**src/rtl/uart_pkg.sv**
```systemverilog
// Shared constants and types for the UART transmit arbiter: FSM encoding,
// frame timing in bit periods, and the latched byte payload.
package uart_pkg;

  typedef logic [1:0] state_t;

  localparam state_t ST_IDLE   = 2'd0;
  localparam state_t ST_LOCKED = 2'd1;
  localparam state_t ST_START  = 2'd2;
  localparam state_t ST_WAIT   = 2'd3;

  // Begin strobe spans one bit period, the remaining frame ten more.
  localparam int unsigned START_BIT_PERIODS = 1;
  localparam int unsigned WAIT_BIT_PERIODS  = 10;
  localparam int unsigned BYTE_W            = 8;

  typedef struct packed {
    logic [BYTE_W-1:0] data;
    logic              last;
  } tx_payload_t;

  function automatic int unsigned bit_cycles(input int unsigned clk_hz,
                                             input int unsigned baud);
    return clk_hz / baud;
  endfunction

endpackage

```
**src/rtl/rr_pick.sv**
```systemverilog
// Round-robin one-hot picker: searches upward from the requester after
// last_owner, wrapping, and returns the first active request.
module rr_pick #(
  parameter int unsigned NUM_REQ = 4,
  parameter int unsigned IW      = 2
) (
  input  logic [NUM_REQ-1:0] i_req,
  input  logic [IW-1:0]      i_last_owner,
  output logic [NUM_REQ-1:0] o_gnt,
  output logic               o_valid
);

  int unsigned idx;
  logic        found;

  always_comb begin
    o_gnt = '0;
    found = 1'b0;
    idx   = 0;
    for (int unsigned i = 1; i <= NUM_REQ; i++) begin
      idx = (32'(i_last_owner) + i) % NUM_REQ;
      for (int unsigned k = 0; k < NUM_REQ; k++) begin
        if (!found && (k == idx) && i_req[k]) begin
          o_gnt[k] = 1'b1;
          found    = 1'b1;
        end
      end
    end
    o_valid = found;
  end

endmodule

```
**src/rtl/uart_tx_arbiter.sv**
```systemverilog
// Packet-level arbiter in front of a UART transmitter: one requester owns the
// link for a whole packet, with bytes paced at one UART frame each.
module uart_tx_arbiter
  import uart_pkg::*;
#(
  parameter int unsigned CLOCK_FREQUENCY = 50_000_000,
  parameter int unsigned BAUD_RATE       = 115200,
  parameter int unsigned NUM_REQ         = 4,
  parameter int unsigned HOLD_TIMEOUT    = 1_000_000
) (
  input  logic                   i_clk,
  input  logic                   i_rst_n,
  input  logic [NUM_REQ-1:0]     i_req_valid,
  input  logic [8*NUM_REQ-1:0]   i_req_data,
  input  logic [NUM_REQ-1:0]     i_req_last,
  output logic [NUM_REQ-1:0]     o_req_ready,
  output logic [NUM_REQ-1:0]     o_grant,
  output logic [7:0]             o_tx_byte,
  output logic                   o_tx_begin,
  output logic                   o_busy,
  output logic                   o_timeout
);

  localparam int unsigned BIT_CYCLES   = bit_cycles(CLOCK_FREQUENCY, BAUD_RATE);
  localparam int unsigned START_CYCLES = START_BIT_PERIODS * BIT_CYCLES;
  localparam int unsigned WAIT_CYCLES  = WAIT_BIT_PERIODS * BIT_CYCLES;
  localparam int unsigned CW           = $clog2(WAIT_CYCLES + 1);
  localparam int unsigned TW           = $clog2(HOLD_TIMEOUT + 1);
  localparam int unsigned IW           = (NUM_REQ > 1) ? $clog2(NUM_REQ) : 1;

  state_t             state_q, state_d;
  logic [NUM_REQ-1:0] grant_q, grant_d;
  logic [IW-1:0]      owner_q, owner_d;
  logic [IW-1:0]      last_owner_q, last_owner_d;
  tx_payload_t        pay_q, pay_d;
  logic [CW-1:0]      cnt_q, cnt_d;
  logic [TW-1:0]      tmo_q, tmo_d;
  logic               timeout_q, timeout_d;

  logic [NUM_REQ-1:0] pick_gnt;
  logic               pick_valid;
  logic [IW-1:0]      pick_idx;
  logic               owner_valid;
  logic [7:0]         owner_data;
  logic               owner_last;

  rr_pick #(.NUM_REQ(NUM_REQ), .IW(IW)) u_rr_pick (
    .i_req        (i_req_valid),
    .i_last_owner (last_owner_q),
    .o_gnt        (pick_gnt),
    .o_valid      (pick_valid)
  );

  // Encode the pick and select the current owner's request lane.
  always_comb begin
    pick_idx    = '0;
    owner_valid = 1'b0;
    owner_data  = '0;
    owner_last  = 1'b0;
    for (int unsigned k = 0; k < NUM_REQ; k++) begin
      if (pick_gnt[k]) pick_idx = IW'(k);
      if (owner_q == IW'(k)) begin
        owner_valid = i_req_valid[k];
        owner_data  = i_req_data[8*k +: 8];
        owner_last  = i_req_last[k];
      end
    end
  end

  always_ff @(posedge i_clk or negedge i_rst_n) begin
    if (!i_rst_n) state_q <= ST_IDLE;
    else          state_q <= state_d;
  end

  always_comb begin
    state_d = state_q;
    case (state_q)
      ST_IDLE:   if (pick_valid) state_d = ST_LOCKED;
      ST_LOCKED: begin
        if (owner_valid)       state_d = ST_START;
        else if (tmo_q == '0)  state_d = ST_IDLE;
      end
      ST_START:  if (cnt_q == '0) state_d = ST_WAIT;
      ST_WAIT:   if (cnt_q == '0) state_d = pay_q.last ? ST_IDLE : ST_LOCKED;
      default:   state_d = ST_IDLE;
    endcase
  end

  // Registered outputs, counters and ownership bookkeeping.
  always_comb begin
    grant_d      = grant_q;
    owner_d      = owner_q;
    last_owner_d = last_owner_q;
    pay_d        = pay_q;
    cnt_d        = cnt_q;
    tmo_d        = tmo_q;
    timeout_d    = 1'b0;
    case (state_q)
      ST_IDLE: begin
        if (pick_valid) begin
          grant_d = pick_gnt;
          owner_d = pick_idx;
          tmo_d   = TW'(HOLD_TIMEOUT - 1);
        end
      end
      ST_LOCKED: begin
        if (owner_valid) begin
          pay_d.data = owner_data;
          pay_d.last = owner_last;
          cnt_d      = CW'(START_CYCLES - 1);
        end else if (tmo_q == '0) begin
          timeout_d    = 1'b1;
          grant_d      = '0;
          last_owner_d = owner_q;
        end else begin
          tmo_d = tmo_q - TW'(1);
        end
      end
      ST_START: begin
        if (cnt_q == '0) cnt_d = CW'(WAIT_CYCLES - 1);
        else             cnt_d = cnt_q - CW'(1);
      end
      ST_WAIT: begin
        if (cnt_q != '0) begin
          cnt_d = cnt_q - CW'(1);
        end else if (pay_q.last) begin
          grant_d      = '0;
          last_owner_d = owner_q;
        end else begin
          tmo_d = TW'(HOLD_TIMEOUT - 1);
        end
      end
      default: ;
    endcase
  end

  always_ff @(posedge i_clk or negedge i_rst_n) begin
    if (!i_rst_n) begin
      grant_q      <= '0;
      owner_q      <= '0;
      last_owner_q <= IW'(NUM_REQ - 1);
      pay_q        <= '0;
      cnt_q        <= '0;
      tmo_q        <= '0;
      timeout_q    <= 1'b0;
    end else begin
      grant_q      <= grant_d;
      owner_q      <= owner_d;
      last_owner_q <= last_owner_d;
      pay_q        <= pay_d;
      cnt_q        <= cnt_d;
      tmo_q        <= tmo_d;
      timeout_q    <= timeout_d;
    end
  end

  assign o_req_ready = (state_q == ST_LOCKED) ? (grant_q & i_req_valid) : '0;
  assign o_grant     = grant_q;
  assign o_tx_byte   = pay_q.data;
  assign o_tx_begin  = (state_q == ST_START);
  assign o_busy      = (state_q != ST_IDLE);
  assign o_timeout   = timeout_q;

endmodule

```
**config.mk**
```make
export PLATFORM = asap7
export DESIGN_NAME = uart_tx_arbiter
export DESIGN_NICKNAME = d
export VERILOG_FILES = /design/src/rtl/uart_pkg.sv /design/src/rtl/rr_pick.sv /design/src/rtl/uart_tx_arbiter.sv
export SDC_FILE = /design/constraint.sdc
export NUM_CORES = 1
export LEC_CHECK = 0
export BUFFER_PORTS_ARGS = -buffer_cell BUFx2_ASAP7_75t_R
export CAP_MARGIN = 20
export CORE_MARGIN = 0.75
export CORE_UTILIZATION = 30
export CORNER = BC
export DETAILED_ROUTE_END_ITERATION = 16
export PLACE_DENSITY_LB_ADDON = 0.3
export SYNTH_ARGS = -nofsm -noshare
export SYNTH_HDL_FRONTEND = slang
export SYNTH_SLANG_ARGS = --single-unit
```
**constraint.sdc**
```tcl
# times in ps, capacitances in fF
create_clock -name i_clk -period 270 [get_ports i_clk]
set_input_delay 54 -clock i_clk [delete_from_list [all_inputs] [get_ports i_clk]]
set_output_delay 54 -clock i_clk [all_outputs]
set_load 1 [all_outputs]
```
==> results of run 1 <==
## per-layer routing
metal / global-route usage [%] / part of all wire (%) / wire length [µm] / vias up
M7: 0 / 0 / 0 / -
M6: 0 / 0 / 0 / 0
M5: 2.22 / 4.0 / 43 / 0
M4: 1.12 / 6.8 / 73 / 47
M3: 13.3 / 51 / 548 / 168
M2: 13.7 / 38 / 402 / 2225
M1: - / - / - / 1561
## cells in the final DEF, fill, tap and decap left out, types with 2 or more instances in the layout
| cell | netlist | routed |
|---|---|---|
| NAND2x1 | 36 | 36 |
| AO221x1 | 2 | 2 |
| OA21x2 | 28 | 28 |
| DFFASRHQNx1 | 53 | 53 |
| BUFx8 | 0 | 2 |
| OR3x1 | 19 | 19 |
| OR4x1 | 3 | 3 |
| AND3x1 | 21 | 21 |
| NOR3x1 | 2 | 2 |
| INVx1 | 65 | 65 |
| AO22x1 | 4 | 4 |
| BUFx3 | 4 | 25 |
| BUFx6f | 4 | 2 |
| OAI22x1 | 5 | 5 |
| AO21x1 | 33 | 33 |
| BUFx2 | 23 | 60 |
| AOI21x1 | 11 | 11 |
| AND4x1 | 12 | 12 |
| NAND3x1 | 3 | 3 |
| AND2x2 | 13 | 13 |
| OR2x2 | 4 | 4 |
| OR5x1 | 2 | 2 |
| OAI21x1 | 16 | 16 |
| NOR2x1 | 4 | 4 |
| AND5x1 | 4 | 4 |
| OA211x2 | 25 | 25 |
| TIEHIx1 | 1 | 53 |
| BUFx4 | 0 | 5 |
## final cells by class
class                           instances  share of cell area, %
Multi-Input combinational cell        254                   41.9
Sequential cell                        53                   32.4
Timing Repair Buffer                   87                   11.0
Inverter                               66                   4.70
Tap cell                               96                   4.51
Tie cell                               53                   3.74
Clock buffer                            8                   1.76
## stage by stage
step                      worst slack, ps  total power [µW]
after floorplan                      27.7               226
after global placement               21.7               249
after detailed placement             19.9               249
after CTS                            18.0               444
after global routing                 8.60               455
final                                16.4               440
## sequential cells by signal (all words and copies together), names as in the netlist
register,count
pay_q,1
owner_q,2
last_owner_q,2
o_timeout,1
state_q,2
cnt_q,13
tmo_q,20
o_tx_byte,8
o_grant,4
## logic make-up (layout without fill, tap and decap cells)
| group | after synthesis | in the layout |
|---|---|---|
| and+or+nand+nor | 127 | 127 |
| DFF | 53 | 53 |
| other | 1 | 53 |
| AOI/OAI and AO/OA | 127 | 127 |
| buffers and inverters | 97 | 161 |
## how the worst max path moves through the flow
stage | endpoint | slack [ps] | depth (start not counted)
3_5_place_dp | tmo_q[8] | 20 | 8
5_1_grt | cnt_q[8] | 9 | 9
3_3_place_gp | tmo_q[8] | 22 | 8
6_report | tmo_q[8] | 16 | 7
4_1_cts | tmo_q[8] | 18 | 7
2_1_floorplan | tmo_q[5] | 28 | 7
## power breakdown
group | total, µW | switching (µW) | internal, µW
Sequential | 198 | 0 | 198
Combinational | 44.5 | 25.6 | 18.9
Clock | 198 | 94.7 | 103
Total | 440 | 120 | 320
## worst max-delay path: cells and delay by family (launching register included)
kind | cells | cell delay (ps)
and+or+nand+nor | 2 | 84
AOI/OAI and AO/OA | 4 | 78
buffers and inverters | 1 | 23
DFF | 1 | 51
==> run_results.csv, run 1 <==
group,metric,value,unit
outcome,status,"completed",
floorplanning,pin_count,61,
floorplanning,start_util,30.5,%
timing,skew,4.28,ps
detailed_routing,dr.pass1.iters,3,
place,dpl_cell_area,61.0,µm²
timing,fin_tns_setup,0,ps
finish,stdcell_count,617,
setup_path,r2r_setup_slack,16,ps
synth,synth_comb_area_leader,"compound AO/OA/AOI/OAI gates",
place,dp_hpwl,812,µm
synth,yosys.area.top_type,"DFFASRHQNx1",
timing,hold_viol,0,
floorplanning,core_area,169,µm²
setup_path,critPathMaxFanout,11,
hold_path,min_path_type,"input pin to async pin",
setup_path,path_common_cell,"AND5x1",
setup_path,path_cells,"AND5x1 > AND5x1 > AOI21x1 > OA211x2 > BUFx6f > OA21x2 > OAI22x1",
clock_tree,postCtsHoldBufs,0,
synth,synth-seq-cells,53,
setup_path,reg2reg_depth,7,
timing,worst_hold_slack,26.1,ps
timing,fin_crit,254,ps
setup_path,cp-end-kind,"register",
setup_path,r2r-start,"tmo_q[3]",
power,ir_worst_vdd,2490,µV
global_routing,grt.overflow.total,0,
setup_path,critPathSlowestCell,"DFFASRHQNx1",
floorplanning,die_y,14.6,µm
timing,finalSetupViolCount,0,
clock_tree,clk_pin_slew,22,ps
finish,fin_area,62.1,µm²
clock_tree,post-cts-setup-buffer-count,0,
finish,fillers,858,
setup_path,worstPathArrival,286,ps
detailed_routing,drc_errors,0,
setup_path,cp.required,302,ps
synth,synth_cells,405,
timing,min_period_over_period,93.9,%
synth,synthXorXnorAreaFrac,0,%
setup_path,crit_start,"tmo_q[3]",
synth,synthTopCellsByArea,"DFFASRHQNx1 39%, NAND2x1 6.1%, OA211x2 5.6%",
global_routing,grt_pass1_wl,1750,µm
detailed_routing,ant_nets,0,
detailed_routing,drt_iter0_markers,162,
clock_tree,cts_tree,"built",
setup_path,path_class,"register to register",
setup_path,reg2reg_to,"tmo_q[8]",
place,dp.cells,609,
finish,ff_latch_area,20.1,µm²
finish,area_growth,20.2,%
finish,final_util,36.6,%
floorplanning,die_w,14.6,µm
synth,ys_types,34,
global_routing,grt_start_max_net_pins,39,
global_routing,grt_pass1_vias,3858,
synth,synth_simple_gate_area_share,23.6,%
place,numPortBuffers,60,
floorplanning,fp-row-count,48,
timing,fmax,3940,MHz
finish,diodes,0,
run,max_cap_viol_count,0,
detailed_routing,drt-total-wl,1070,µm
setup_path,crit_path_max_incr_delay,51,ps
power,power.density,7100,nW/µm²
finish,finalNetCount,562,
clock_tree,cts.sinks,53,
synth,yosysWarnings,1,
synth,synth_area,51.6,µm²
timing,drv_slew,0,
synth,synthAdderAreaFrac,0,%
place,globalplace.congestion,0.559,
synth,netlist.area_leader.share,38.9,%
clock_tree,clk_latency,46,ps
synth,ys_seq_area_share,38.9,%
clock_tree,cts_root_buf,"BUFx4",
detailed_routing,via_per_inst,6.48,
synth,synth_area_per_cell,0.128,µm²
synth,yosysMostFrequentCell,"INVx1",
timing,max_slew_margin,58.7,%
global_routing,grtUsageTotal,6.25,%
detailed_routing,wire_per_inst,1.73,µm
synth,synth_top_flop_cell,"DFFASRHQNx1",
detailed_routing,num_vias,4001,
finish,multi_input_area,26.0,µm²
setup_path,crit_path_start_kind,"register",
clock_tree,cts-htree-levels,2,
clock_tree,clock_path_buffers,2,
power,leakage,0.0381,µW
clock_tree,numCtsBuffers,5,
timing,rsz0062_at_grt,"no",
clock_tree,cts-resized-gates,0,
synth,synthTopCellsByCount,"65 x INVx1, 53 x DFFASRHQNx1, 36 x NAND2x1",
synth,async_reset_ff_share,100,%
floorplanning,die-area,214,µm²
synth,synth_compound_area_share,26.7,%
timing,worst_pin_slew,132,ps
finish,drive_gt1_share,33.0,%
No activity file was read; power rests on OpenSTA's default activity.
==> inputs of run 2 (changes only) <==
Settings changed: CELL_PAD_IN_SITES_DETAIL_PLACEMENT from default to 1, CELL_PAD_IN_SITES_GLOBAL_PLACEMENT from default to 1.
==> run_results.csv, run 2 (same netlist as run 1, synthesis figures left out) <==
group,metric,value,unit
outcome,status,"completed",
finish,diodes,0,
clock_tree,postCtsHoldBufs,0,
finish,drive_gt1_share,31.7,%
timing,hold_viol,0,
detailed_routing,drc_errors,0,
detailed_routing,drt_iter0_markers,106,
clock_tree,cts-resized-gates,0,
finish,final_util,36.0,%
timing,finalSetupViolCount,0,
setup_path,crit_path_start_kind,"register",
finish,stdcell_count,607,
setup_path,worstPathArrival,206,ps
finish,area_growth,18.2,%
setup_path,critPathMaxFanout,13,
setup_path,r2r_setup_slack,11,ps
clock_tree,clk_latency,47,ps
power,power.density,7120,nW/µm²
detailed_routing,via_per_inst,6.51,
place,dp_hpwl,897,µm
setup_path,critPathSlowestCell,"DFFASRHQNx1",
setup_path,reg2reg_depth,6,
run,max_cap_viol_count,0,
floorplanning,fp-row-count,48,
timing,worst_pin_slew,136,ps
clock_tree,clk_pin_slew,23,ps
clock_tree,cts.sinks,53,
place,globalplace.congestion,0.558,
floorplanning,die-area,214,µm²
timing,rsz0062_at_grt,"no",
detailed_routing,drt-total-wl,1200,µm
power,ir_worst_vdd,2370,µV
detailed_routing,ant_nets,0,
hold_path,min_path_type,"input pin to async pin",
timing,skew,4.42,ps
global_routing,grt_start_max_net_pins,37,
detailed_routing,dr.pass1.iters,4,
setup_path,crit_start,"state_q[1]",
finish,layout.cells.most_common_list,"65 x INVx1, 60 x BUFx2, 53 x DFFASRHQNx1, 53 x TIEHIx1, 36 x NAND2x1",
power,leakage,0.0366,µW
clock_tree,post-cts-setup-buffer-count,0,
floorplanning,pin_count,61,
place,numPortBuffers,60,
floorplanning,die_w,14.6,µm
timing,max_slew_margin,57.4,%
timing,drv_slew,0,
clock_tree,cts_tree,"built",
finish,top_register,"tmo_q",
global_routing,grt_pass1_vias,3887,
clock_tree,clock_path_buffers,2,
timing,fin_tns_setup,0,ps
clock_tree,numCtsBuffers,5,
global_routing,grtUsageTotal,7.04,%
power,power,434,µW
setup_path,cp-end-kind,"primary output",
setup_path,cp.required,216,ps
clock_tree,cts_root_buf,"BUFx4",
floorplanning,die_y,14.6,µm
timing,fmax,3840,MHz
floorplanning,core_area,169,µm²
finish,final_common_cell,"INVx1",
global_routing,grt.overflow.total,0,
setup_path,worstSetupEndpoint,"o_tx_begin",
finish,largest_reg_flops,20,
timing,fin_crit,260,ps
finish,finalNetCount,552,
global_routing,grt_pass1_wl,1940,µm
setup_path,crit_path_max_incr_delay,60,ps
floorplanning,start_util,30.5,%
detailed_routing,wire_per_inst,1.97,µm
detailed_routing,num_vias,3952,
place,dp.cells,599,
setup_path,path_class,"register to primary output",
clock_tree,cts-htree-levels,2,
setup_path,reg2reg_to,"tmo_q[17]",
setup_path,r2r-start,"tmo_q[0]",
timing,min_period_over_period,96.4,%
setup_path,path_cells,"BUFx3 > INVx1 > AND2x2 > BUFx2",
run 2: worst max-delay path: cells and delay by family, from the launching register on:
family / cells / cell delay (ps)
flip-flops: 1 / 60
buffers and inverters: 3 / 72
AND/OR/NAND/NOR: 1 / 26
run 2: per-stage QoR:
| step | setup slack [ps] | instance area, µm² | hold WS (ps) |
|---|---|---|---|
| global placement | 2.42 | 60.0 | 37.9 |
| global route | 0.465 | 61.0 | 26.4 |
| detailed placement | 0.785 | 60.0 | 38.1 |
| CTS | 7.42 | 61.0 | 27.1 |
| finish | 9.60 | 61.0 | 25.2 |
| floorplan | 27.7 | 53.9 | 28.2 |
run 2: final cells by class:
cell class / count / area, µm²
repair buffers: 77 / 5.92
multi-input cells: 254 / 26.0
clock buffers: 7 / 0.919
tie cells: 53 / 2.32
inverters: 66 / 2.92
fillers: 1051 / 108
flip-flops and latches: 53 / 20.1
well taps: 96 / 2.80
clock inverters: 1 / 0.102
run 2: metal layers:
layer	GRT usage [%]	part of all wire (%)	wire length, µm
M4	2.13	7.1	85
M3	14.3	50	598
M7	0	0	0
M6	0	0	0
M2	16.0	41	486
M5	1.79	2.3	27
run 2: report_power, final:
| part | internal (µW) | switching [µW] | leakage (µW) |
|---|---|---|---|
| combinational | 18.5 | 25.8 | 0.0297 |
| clock | 89.6 | 102 | 0.000843 |
| sequential | 198 | 0 | 0.00599 |
run 2: worst min-delay path by stage:
stage                      start         endpoint  cells past startpoint
floorplan                i_rst_n  last_owner_q[0]                      0
global placement    o_tx_byte[4]     o_tx_byte[4]                      1
detailed placement  o_tx_byte[0]     o_tx_byte[0]                      1
CTS                      i_rst_n     o_tx_byte[5]                      1
global route             i_rst_n     o_tx_byte[5]                      1
finish                   i_rst_n     o_tx_byte[2]                      1
==> inputs of run 3 (changes only) <==
Settings changed: CORE_UTILIZATION 30 to 45, SYNTH_HIERARCHICAL from default to 1, SYNTH_MINIMUM_KEEP_SIZE from default to 0.
==> run_results.csv, run 3 <==
group,metric,value,unit
outcome,status,"completed",
floorplanning,die-area,153,µm²
power,power.internal,342,µW
detailed_routing,drt_iter0_markers,92,
setup_path,cp.buffers_inverters,3,
setup_path,crit_path_max_incr_delay,70,ps
synth,synth_area_per_cell,0.128,µm²
floorplanning,fp-row-count,39,
clock_tree,clk_latency,45,ps
finish,diodes,0,
place,numPortBuffers,60,
synth,yosys.area.top_type,"DFFASRHQNx1",
synth,ys_seq_area_share,37.9,%
global_routing,use_m3,18.3,%
global_routing,grt_start_max_net_pins,39,
synth,synth_area,53.0,µm²
detailed_routing,wire_per_inst,1.79,µm
power,power.density,7540,nW/µm²
global_routing,busiest_layer,"M2",
setup_path,critPathSlowestCell,"DFFASRHQNx1",
clock_tree,cts-resized-gates,0,
clock_tree,postCtsHoldBufs,0,
timing,max_slew_margin,73.5,%
setup_path,crit_path_start_kind,"register",
finish,top_register,"tmo_q",
floorplanning,start_util,46.6,%
synth,synthTopCellsByCount,"66 x INVx1, 53 x DFFASRHQNx1, 35 x NAND2x1",
global_routing,grt_pass1_wl,1770,µm
floorplanning,die_w,12.4,µm
timing,rsz0062_at_grt,"no",
floorplanning,die_y,12.4,µm
timing,worst_pin_slew,84.8,ps
global_routing,grt.overflow.total,0,
floorplanning,core_area,114,µm²
detailed_routing,via_per_inst,6.60,
clock_tree,clk_pin_slew,21,ps
synth,synth-seq-cells,53,
setup_path,path_class,"register to primary output",
detailed_routing,drc_errors,0,
clock_tree,cts_tree,"built",
finish,layout.cells.most_common_list,"66 x INVx1, 60 x BUFx2, 53 x DFFASRHQNx1, 53 x TIEHIx1, 35 x NAND2x1",
clock_tree,cts.sinks,53,
global_routing,grtUsageTotal,8.77,%
finish,area_growth,15.8,%
global_routing,grt_pass1_vias,3965,
setup_path,path_cells,"BUFx3 > INVx1 > AND2x2 > BUFx2",
setup_path,cp-end-kind,"primary output",
power,clkPwrFrac,42.4,%
synth,async_reset_ff_share,100,%
synth,yosysMostFrequentCell,"INVx1",
setup_path,path_delay_family,"flip-flops",
finish,finalNetCount,556,
timing,min_period_over_period,94.4,%
global_routing,grt_use_m2,20.0,%
timing,skew,4.32,ps
timing,fmax,3920,MHz
timing,fin_tns_setup,0,ps
finish,largest_reg_flops,20,
global_routing,grt_use_m4,2.01,%
run,max_cap_viol_count,0,
timing,hold_viol,0,
synth,yosysWarnings,33,
power,switching_share,26.0,%
clock_tree,numCtsBuffers,5,
clock_tree,post-cts-setup-buffer-count,0,
synth,synth_top_flop_cell,"DFFASRHQNx1",
timing,drv_slew,0,
power,p_seq_share,47.4,%
power,combPwrFrac,10.2,%
timing,fin_crit,255,ps
floorplanning,pin_count,61,
power,p_switching,121,µW
timing,worst_hold_slack,15.0,ps
clock_tree,cts_root_buf,"BUFx4",
synth,synthTopCellsByArea,"DFFASRHQNx1 38%, AOI21x1 5.9%, NAND2x1 5.8%",
setup_path,worstPathArrival,201,ps
detailed_routing,num_vias,3915,
timing,finalSetupViolCount,0,
detailed_routing,dr.pass1.iters,3,
detailed_routing,ant_nets,0,
setup_path,critPathMaxFanout,10,
detailed_routing,drt-total-wl,1060,µm
power,ir_worst_vdd,3220,µV
clock_tree,clock_path_buffers,2,
synth,ys_types,36,
clock_tree,cts-htree-levels,2,
synth,synth_cells,413,
finish,final_common_cell,"INVx1",
power,leakage,0.0378,µW
finish,drive_gt1_share,31.7,%
synth,netlist.area_leader.share,37.9,%
setup_path,cp.required,216,ps
hold_path,min_path_type,"input pin to async pin",
place,dp_hpwl,837,µm
place,globalplace.congestion,0.544,
run 3: changes by cell type after synthesis, sizes merged, moves of 3 or more:
cell / before / now
AO22: 4 / 0
AND2: 14 / 21
AOI21: 11 / 27
AO21: 34 / 24
AND3: 21 / 30
OR3: 19 / 15
AND4: 13 / 8
AO32: 1 / 4
NAND3: 3 / 0
OA22: 0 / 3
OA21: 28 / 14
OAI21: 16 / 26
run 3: metal layers:
layer / wire, µm / up-vias / part of all wire (%)
M6: 0 / 0 / 0
M7: 0 / - / 0
M2: 425 / 2179 / 40
M5: 36 / 0 / 3.4
M3: 541 / 162 / 51
M1: - / 1539 / -
M4: 59 / 35 / 5.6
run 3: power by group through the flow:
stage	Combinational [µW]	Clock, µW	Sequential [µW]
4_1_cts	47.1	197	220
5_1_grt	50.4	204	219
6_report	47.3	196	219
3_3_place_gp	46.4	0	227
2_1_floorplan	24.1	0	227
3_5_place_dp	47.1	0	227
run 3: final cells by class:
| cell class | count | area [µm²] |
|---|---|---|
| fill | 852 | 52.3 |
| tap | 78 | 2.27 |
| clock buffer | 8 | 1.09 |
| multi-input combinational | 259 | 26.9 |
| sequential | 53 | 20.1 |
| tie | 53 | 2.32 |
| timing repair buffer | 75 | 5.74 |
| inverter | 67 | 2.95 |
run 3: cells by family (layout without fill, tap and decap cells):
group           after synthesis  in the layout  share of synthesized area (%)
xor+xnor                      3              3                          0.908
compound gates              131            131                           28.0
buf+inv                     100            150                           11.2
simple gates                125            125                           21.9
flops                        53             53                           37.9
other cells                   1             53                         0.0825
run 3: worst paths after layout:
path	startpoint	to	cells after the start	slack (ps)
min reg2reg	tmo_q[18]	tmo_q[18]	1	38
max reg2reg	state_q[1]	o_grant[1]	6	20
max	state_q[1]	o_tx_begin	4	15
max in group asynchronous	i_rst_n	tmo_q[13]	2	198
min	i_rst_n	owner_q[1]	1	15
min in group i_clk	tmo_q[18]	tmo_q[18]	1	38
run 3: metrics by stage:
step / area (µm²) / utilization (%) / std cells / worst slack [ps] / power, µW
after floorplan: 55.3 / - / 465 / 26.8 / 251
after global placement: 60.3 / 53.0 / 585 / 19.6 / 273
after detailed placement: 60.3 / 53.0 / 585 / 19.1 / 274
after CTS: 61.4 / 54.0 / 593 / 15.3 / 464
after global routing: 61.4 / 54.0 / 593 / 7.25 / 474
final: 61.4 / 54.0 / 593 / 15.0 / 463
